==> src/rtl/rf_read_arbiter_if.sv <==
// Request/response bundle between pipeline requesters and the shared
// register-file read port arbiter.
interface rf_read_arbiter_if #(
    parameter int NREQ = 4,
    parameter int PW   = 2
);
    logic [NREQ-1:0]   req_valid;
    logic [5*NREQ-1:0] req_addr;
    logic [NREQ-1:0]   req_ready;
    logic [NREQ-1:0]   rsp_valid;
    logic [PW-1:0]     rsp_id;
    logic [31:0]       rsp_data;

    modport master (
        output req_valid, req_addr,
        input  req_ready, rsp_valid, rsp_id, rsp_data
    );

    modport slave (
        input  req_valid, req_addr,
        output req_ready, rsp_valid, rsp_id, rsp_data
    );
endinterface

==> src/rtl/rf_read_arbiter.sv <==
// Round-robin arbiter sharing one 32x32 register-file read port among NREQ
// requesters, with r0 forced to zero, write bypass and a one-cycle response.
module rf_read_arbiter #(
    parameter int NREQ = 4,
    parameter int PW   = 2
) (
    input  logic                clk,
    input  logic                rst_n,
    input  logic                hold,
    rf_read_arbiter_if.slave    bus,
    output logic [4:0]          rf_sel,
    input  logic [31:0]         rf_rdata,
    input  logic                wr_en,
    input  logic [4:0]          wr_addr,
    input  logic [31:0]         wr_data
);

    logic [PW-1:0]   ptr;
    logic [PW-1:0]   win;
    logic            found;
    logic            grant;
    logic [PW:0]     scan_idx;
    logic [4:0]      addr_arr [NREQ];
    logic [4:0]      win_addr;
    logic [31:0]     result;
    logic [NREQ-1:0] win_onehot;
    logic [PW-1:0]   ptr_next;

    always_comb begin
        for (int i = 0; i < NREQ; i++) begin
            addr_arr[i] = bus.req_addr[5*i +: 5];
        end
    end

    // Scan from ptr upward with wrap; the first valid index wins.
    always_comb begin
        // NOTE: every variable gets a default before any conditional update,
        // otherwise the tool infers a latch to hold the old value.
        found    = 1'b0;
        win      = '0;
        scan_idx = '0;
        for (int k = 0; k < NREQ; k++) begin
            scan_idx = {1'b0, ptr} + (PW+1)'(k);
            if (scan_idx >= (PW+1)'(NREQ)) begin
                scan_idx = scan_idx - (PW+1)'(NREQ);
            end
            if (!found && bus.req_valid[scan_idx[PW-1:0]]) begin
                found = 1'b1;
                win   = scan_idx[PW-1:0];
            end
        end
    end

    assign grant      = found && !hold;
    assign win_onehot = NREQ'(1) << win;
    assign win_addr   = addr_arr[win];

    assign bus.req_ready = grant ? win_onehot : '0;
    assign rf_sel        = grant ? win_addr : 5'd0;

    // r0 beats the bypass so a write to r0 can never leak through.
    always_comb begin
        result = rf_rdata;
        if (win_addr == 5'd0) begin
            result = 32'd0;
        end else if (wr_en && (wr_addr == win_addr)) begin
            result = wr_data;
        end
    end

    assign ptr_next = (win == PW'(NREQ-1)) ? '0 : win + PW'(1);

    // NOTE: registered state uses non-blocking assignments so every flop
    // samples the pre-edge values regardless of statement order.
    always_ff @(posedge clk or negedge rst_n) begin
        if (!rst_n) begin
            ptr           <= '0;
            bus.rsp_valid <= '0;
            bus.rsp_id    <= '0;
            bus.rsp_data  <= '0;
        end else begin
            bus.rsp_valid <= grant ? win_onehot : '0;
            if (grant) begin
                ptr          <= ptr_next;
                bus.rsp_id   <= win;
                bus.rsp_data <= result;
            end
        end
    end

endmodule

==> src/flat_wrapper.sv <==
// flat-port wrapper written by rule: the top's interface ports become plain ports
module rf_read_arbiter_flat 
#(
    parameter int NREQ = 4,
    parameter int PW   = 2
)
  (clk, rst_n, hold, rf_sel, rf_rdata, wr_en, wr_addr, wr_data, bus_req_valid, bus_req_addr, bus_req_ready, bus_rsp_valid, bus_rsp_id, bus_rsp_data);
  rf_read_arbiter_if #(.NREQ(NREQ), .PW(PW)) bus_i ();
  input  logic clk;
  input  logic rst_n;
  input  logic hold;
  output logic [4:0] rf_sel;
  input  logic [31:0] rf_rdata;
  input  logic wr_en;
  input  logic [4:0] wr_addr;
  input  logic [31:0] wr_data;
  input wire logic [$bits(bus_i.req_valid)-1:0] bus_req_valid;
  input wire logic [$bits(bus_i.req_addr)-1:0] bus_req_addr;
  output wire logic [$bits(bus_i.req_ready)-1:0] bus_req_ready;
  output wire logic [$bits(bus_i.rsp_valid)-1:0] bus_rsp_valid;
  output wire logic [$bits(bus_i.rsp_id)-1:0] bus_rsp_id;
  output wire logic [$bits(bus_i.rsp_data)-1:0] bus_rsp_data;
  assign bus_i.req_valid = bus_req_valid;
  assign bus_i.req_addr = bus_req_addr;
  assign bus_req_ready = bus_i.req_ready;
  assign bus_rsp_valid = bus_i.rsp_valid;
  assign bus_rsp_id = bus_i.rsp_id;
  assign bus_rsp_data = bus_i.rsp_data;
  rf_read_arbiter #(.NREQ(NREQ), .PW(PW)) u_core (.clk(clk), .rst_n(rst_n), .hold(hold), .bus(bus_i), .rf_sel(rf_sel), .rf_rdata(rf_rdata), .wr_en(wr_en), .wr_addr(wr_addr), .wr_data(wr_data));
endmodule
==> config.mk <==
export PLATFORM = asap7
export DESIGN_NAME = rf_read_arbiter_flat
export DESIGN_NICKNAME = d
export VERILOG_FILES = /design/src/rtl/rf_read_arbiter_if.sv /design/src/rtl/rf_read_arbiter.sv /design/src/flat_wrapper.sv
export SDC_FILE = /design/constraint.sdc
export NUM_CORES = 1
export LEC_CHECK = 0
export BUFFER_PORTS_ARGS = -buffer_cell BUFx2_ASAP7_75t_R
export CORE_ASPECT_RATIO = 0.75
export CORE_MARGIN = 1.2
export CORE_UTILIZATION = 44
export CORNER = BC
export DETAILED_ROUTE_END_ITERATION = 12
export PLACE_DENSITY = 0.79
export SYNTH_ARGS = -nofsm -noshare
export SYNTH_HDL_FRONTEND = slang
export SYNTH_SLANG_ARGS = --single-unit
==> constraint.sdc <==
# times in ps, capacitances in fF
create_clock -name clk -period 340 [get_ports clk]
set_input_delay 85 -clock clk [delete_from_list [all_inputs] [get_ports clk]]
set_output_delay 85 -clock clk [all_outputs]
set_load 3 [all_outputs]
# Yosys cells after proc, flatten, opt, wreduce, memory -nomap -nowiden
# Index checks and enable logic that the tools add are counted.
[totals] inputBits=97 elab_cells=63 regBits=40 out_inout_bits=47
[classes] n_mux=28 magnitude_cmp=9 n_eq_ne=2 n_addsub=8 reduce_logical=10 bitwise=1 shift=1
[op_table] operator="32-bit 2-to-1 mux" count=2
[op_table] operator="2-bit 2-to-1 mux" count=9
[op_table] operator="5-bit 2-to-1 mux" count=3
[op_table] operator="3-bit greater-or-equal comparator, second input constant" count=4
[op_table] operator="2-bit by 3-bit less-than comparator with 1-bit output, second input constant" count=4
[op_table] operator="5-bit binary-select mux with 2-bit select" count=1
[op_table] operator="1-bit binary-select mux with 2-bit select" count=4
[op_table] operator="1-bit 2-to-1 mux" count=8
[op_table] operator="2-bit by 1-bit subtractor with 2-bit output, second input constant" count=4
[op_table] operator="2-bit by 2-bit adder with 3-bit output, second input constant" count=2
[op_table] operator="5-bit equality test" count=1
[op_table] operator="1-bit logical AND" count=5
[op_table] operator="5-bit logical NOT" count=1
[op_table] operator="1-bit logical NOT" count=4
[op_table] operator="4-bit 2-to-1 mux" count=1
[op_table] operator="1-bit by 2-bit << shifter with 4-bit output, first input constant" count=1
[op_table] operator="2-bit by 1-bit adder with 3-bit output, second input constant" count=1
[op_table] operator="2-bit by 3-bit greater-or-equal comparator with 1-bit output, second input constant" count=1
[op_table] operator="2-bit inverter with 3-bit output" count=1
[op_table] operator="2-bit by 1-bit adder with 2-bit output, second input constant" count=1
[op_table] operator="2-bit equality test, second input constant" count=1

# Longest topological paths before layout
[logic_depth] ltp_word=22 mapped_depth=12 ltp_nobuf=9

# Worst setup path before layout
# OpenSTA, ideal clock, no wires.
[synth_timing] kind="input-to-reg" from="input bus_req_valid[0]" to="register, netlist name u_core.bus.rsp_data[12]" path_stages=11 setup_ps=5.7 t_required_ps=334.3 arrival_time_ps=332.2 slack_ps=2.0 path_buffers=2 path_cell_list="AND2x2 > AO21x2 > AOI211x1 > BUFx6f > AND3x1 > OR4x1 > XOR2x2 > OR4x2 > BUFx6f > AND4x1 > AO221x2"
[synth_between] elab_chain_cells=20 elab_cells_between_ends=32 cone_classes="eq/ne (1); mux (21); bitwise (1); reduce/logical (9)"
[synth_rtl] element="start, declared" line_no="flat_wrapper.sv:17" text="input wire logic [$bits(bus_i.req_valid)-1:0] bus_req_valid;"
[synth_rtl] element="1-bit binary-select mux with 2-bit select" line_no="rf_read_arbiter.sv:47" text="if (!found && bus.req_valid[scan_idx[PW-1:0]]) begin"
[synth_rtl] element="1-bit 2-to-1 mux (not written as such)" line_no="rf_read_arbiter.sv:47"
[synth_rtl] element="1-bit 2-to-1 mux" line_no="rf_read_arbiter.sv:47"
[synth_rtl] element="1-bit logical NOT" line_no="rf_read_arbiter.sv:47"
[synth_rtl] element="1-bit logical AND" line_no="rf_read_arbiter.sv:47"
[synth_rtl] element="1-bit 2-to-1 mux" line_no="rf_read_arbiter.sv:47"
[synth_rtl] element="1-bit logical NOT" line_no="rf_read_arbiter.sv:47"
[synth_rtl] element="1-bit logical AND" line_no="rf_read_arbiter.sv:47"
[synth_rtl] element="(+3 left out)"
[synth_rtl] element="2-bit 2-to-1 mux" line_no="rf_read_arbiter.sv:47"
[synth_rtl] element="2-bit inverter with 3-bit output (not written as such)" line_no="rf_read_arbiter.sv:56" text="assign win_addr = addr_arr[win];"
[synth_rtl] element="5-bit binary-select mux with 2-bit select" line_no="rf_read_arbiter.sv:56"
[synth_rtl] element="5-bit 2-to-1 mux (not written as such) (2 in series)" line_no="rf_read_arbiter.sv:56"
[synth_rtl] element="5-bit equality test" line_no="rf_read_arbiter.sv:66" text="end else if (wr_en && (wr_addr == win_addr)) begin"
[synth_rtl] element="1-bit logical AND" line_no="rf_read_arbiter.sv:66"
[synth_rtl] element="32-bit 2-to-1 mux" line_no="rf_read_arbiter.sv:66"
[synth_rtl] element="32-bit 2-to-1 mux" line_no="rf_read_arbiter.sv:64" text="if (win_addr == 5'd0) begin"
# Parallel ways exist; a longest one is shown, timed or not. The select of a mux whose other input is x is not followed.
# A chain may end at the register's enable or synchronous reset.

# Worst setup path after layout
[layout_timing] from="input bus_req_valid[0]" to="output rf_sel[0]"
[layout_between] elab_chain_cells=17 elab_cells_between_ends=28 cone_classes="mux (20); bitwise (1); reduce/logical (7)"
[layout_rtl] element="1-bit binary-select mux with 2-bit select" line_no="rf_read_arbiter.sv:47"
[layout_rtl] element="1-bit 2-to-1 mux (not written as such)" line_no="rf_read_arbiter.sv:47"
[layout_rtl] element="1-bit 2-to-1 mux" line_no="rf_read_arbiter.sv:47"
[layout_rtl] element="1-bit logical NOT" line_no="rf_read_arbiter.sv:47"
[layout_rtl] element="1-bit logical AND" line_no="rf_read_arbiter.sv:47"
[layout_rtl] element="1-bit 2-to-1 mux" line_no="rf_read_arbiter.sv:47"
[layout_rtl] element="1-bit logical NOT" line_no="rf_read_arbiter.sv:47"
[layout_rtl] element="1-bit logical AND" line_no="rf_read_arbiter.sv:47"
[layout_rtl] element="1-bit 2-to-1 mux" line_no="rf_read_arbiter.sv:47"
[layout_rtl] element="1-bit logical NOT" line_no="rf_read_arbiter.sv:47"
[layout_rtl] element="1-bit logical AND" line_no="rf_read_arbiter.sv:47"
[layout_rtl] element="2-bit 2-to-1 mux" line_no="rf_read_arbiter.sv:47"
[layout_rtl] element="2-bit inverter with 3-bit output (not written as such)" line_no="rf_read_arbiter.sv:56"
[layout_rtl] element="5-bit binary-select mux with 2-bit select" line_no="rf_read_arbiter.sv:56"
[layout_rtl] element="5-bit 2-to-1 mux (not written as such) (2 in series)" line_no="rf_read_arbiter.sv:56"
[layout_rtl] element="5-bit 2-to-1 mux *" line_no="rf_read_arbiter.sv:59" text="assign rf_sel = grant ? win_addr : 5'd0;"
[layout_rtl] element="end, declared" line_no="flat_wrapper.sv:12" text="output logic [4:0] rf_sel;"
# Every way passes the cells marked *; elsewhere a longest branch is shown, timed or not. The select of a mux whose other input is x is not followed.

==> key figures <==
Clocking
  – CTS tree: built
  – Worst skew pair latency: about 42 ps
  – Clock root buffer master: BUFx4
  – Clk slew on worst S/H paths: around 17 ps
  – H-Tree Depth: 2
  – Total CTS buffers: 5
  – Clock Sinks: 40
  – Max Root-Sink Buffers: 2

Global route
  – Total grt overflow: 0
  – First-pass GRT wire length: roughly 1.7 mm
  – Vias in the first global route: between 3,000 and 4,000
  – GRT Overall Usage: 0.0897
  – Pin count of the biggest net entering global routing: 54

STA
  – Fin Clk Skew: about 3.5 ps
  – Fmax: around 3 GHz
  – Tightest Pin Transition: around 130 ps
  – Rel. slew slack: 0.586
  – Worst hold slack: between 50 and 60 ps
  – Hold Fails Final Rpt: 0
  – Final period utilization: 0.991
  – Pins Over Slew Limit: 0
  – RSZ-0062 raised after global routing: yes
  – Final setup fails: 0
  – Min Tclk post-route: 337 ps

Worst hold path
  – Min-Delay Path Class: reg2reg
  – Hold path start: u_core.bus.rsp_data[31]$_DFFE_PN0P_
  – Worst hold stages: 2

Yosys
  – Simple-gate share of the synthesized area: 0.285
  – Xor and xnor area share after synthesis: 0.0157
  – Ys flop type: DFFASRHQNx1
  – Ys Warns: 1
  – Sequential area share after synthesis: 0.371
  – Share of flip-flops with an asynchronous set or reset: 1.00
  – Largest family of logic cells by synthesized area: simple AND/OR/NAND/NOR gates
  – Compound-Gate Fraction of Synth Area: 0.214
  – Cell Area, Synth: a little over 40 µm²
  – Adder-Cell Fraction of Synth Area: 0
  – Post-Synthesis Cells: around 310
  – Yosys reg bits: 40
  – Post-synthesis cell type count: 34
  – Avg Inst Size Synth: around 0.13 µm²

Critical path
  – Reg-to-Reg Start: u_core.ptr[1]$_DFFE_PN0P_
  – Path depth of the worst reg2reg path: 13
  – CP Max Fanout: 5
  – Crit path from: bus_req_valid[0]
  – Req. time, crit path: 255 ps
  – Crit start category: input pin
  – Reg2reg setup slack: roughly 13 ps
  – Data arrival time of the critical path: approximately 250 ps
  – Crit. End Element: primary output
  – Setup CP Type: in2out

Cells and area
  – # diodes: 0
  – Commonest non-fill, non-tap cells in the layout: 141 x BUFx2, 48 x INVx1, 42 x AND3x1
  – Nets: around 610
  – Share of cells above drive strength 1: 0.508
  – Area delta synth->final: 41.4%
  – Final non-filler cell total: 570
  – Commonest non-fill, non-tap cell in the layout: BUFx2

Floorplan
  – Io pins: around 140
  – Initial Util: 0.455
  – Core Footprint: around 90 µm²
  – Full die area: roughly 150 µm²
  – Num rows: 30
  – Die Width: around 14 µm
  – Die Height: about 11 µm

Pwr
  – Pleak: roughly 31 nW
  – Max IR drop VDD: around 6.0 mV
  – Power per Cell Area: roughly 15,000 mW/mm²
  – Clock power frac: 0.134
  – Internal power: around 0.53 mW
  – Combinational Power Share: 0.610
  – Reg power frac: 0.256
  – Switching share of power: 0.374
  – Net Sw Power: approximately 0.32 mW

Detailed routing
  – Routed len/inst: 1.97 µm
  – Total vias in the final route: ~4,000
  – Routed M2 length: about 400 µm
  – Vias per cell: 6.92
  – Antenna-violating nets left: 0
  – WL M4: 154 µm
  – DR WL M3: just under 500 µm
  – WL final: roughly 1.1 mm
  – First-pass DRT Iterations: 4
  – Iter 0 DRT Violations: between 150 and 200
  – Drt drc: 0

Placed design
  – IO buf count: 143
  – Placed insts: ~550
  – Final RePlAce weighted congestion: slightly above 0.6
  – HPWL after DPL: 864 µm

Run status
  – Status: finished, final reports clean

Run
  – Max Cap Viol: 0
[state kept, by name, indices dropped and copies added, names as in the netlist]
name,flops
u_core.bus.rsp_data,32
u_core.bus.rsp_id,2
u_core.bus.rsp_valid,4
u_core.ptr,2
[critical path: stages]
cell and delay, ps:
BUFx2 15, AND2x2 17, AO21x2 23, BUFx3 15
AOI21x1 18, AO221x1 21, AND3x2 24, AND2x2 16
BUFx2 16
[kinds of logic (layout without fill, tap and decap cells)]
family / after synthesis / count (layout)
compound gates: 61 / 62
simple gates: 124 / 124
flops: 40 / 40
other cells: 1 / 40
buf+inv: 78 / 240
xor+xnor: 4 / 4
[worst paths after layout]
path                                                       end
setup / recovery                                     rf_sel[0]
hold / removal             u_core.bus.rsp_data[31]$_DFFE_PN0P_
setup reg to reg           u_core.bus.rsp_data[24]$_DFFE_PN0P_
hold reg to reg            u_core.bus.rsp_data[31]$_DFFE_PN0P_
max in group asynchronous     u_core.bus.rsp_id[1]$_DFFE_PN0P_
min in group asynchronous  u_core.bus.rsp_data[26]$_DFFE_PN0P_
[cells in the mapped netlist (all sizes together) (4+ instances only)]
library cell,instances,area (µm²)
OR3,8,0.758
AND4,35,3.57
AO21,8,0.714
BUF,29,2.48
NAND2,9,0.787
AND3,44,3.85
AND2,17,1.49
OA211,4,0.467
INV,49,2.14
DFFASRHQN,40,15.2
OR4,5,0.525
AO221,36,5.69
[what timing repair did]
action / in CTS / in global routing
setup endpoints to repair: 4 / 5
pin swaps: 2 / 9
gates resized for setup: 1 / 10
hold buffers: 0 / 0
setup buffers: 6 / 10
cloned: 0 / 1
[layout make-up]
class                      count  area (µm²)
clock buffer                   7       0.816
fill                         456        31.9
inverter                      49        2.16
multi-input combinational    190        21.4
sequential                    40        15.2
tap                           60        1.75
tie                           40        1.75
timing repair buffer         184        14.7
[metal layers]
layer	part of all wire	vias up	global-route usage
M1	-	1494	-
M2	0.36	2040	0.202
M3	0.43	324	0.160
M4	0.14	85	0.0423
M5	0.076	0	0.0370
M6	0	0	0
M7	0	-	0
[power by group through the flow]
| stage | Combinational, mW | Sequential [mW] | Clock (mW) |
|---|---|---|---|
| after global placement | 0.463 | 0.222 | 0 |
| after detailed placement | 0.465 | 0.223 | 0 |
| after floorplan | 0.334 | 0.220 | 0 |
| final | 0.518 | 0.218 | 0.114 |
| after CTS | 0.485 | 0.217 | 0.115 |
| after global routing | 0.539 | 0.220 | 0.121 |
[per-stage QoR]
step	total power [mW]	util	setup TNS (ps)	setup WS (ps)	instance area [µm²]
global placement	0.685	0.613	-277	-9.44	55.0
global route	0.880	0.644	-8.07	-3.02	57.8
finish	0.849	0.644	0	3.17	57.8
floorplan	0.555	-	0	2.03	42.5
CTS	0.818	0.629	0	0.129	56.4
detailed placement	0.688	0.613	-354	-11.9	55.0
(Power assumes the default switching activity.)
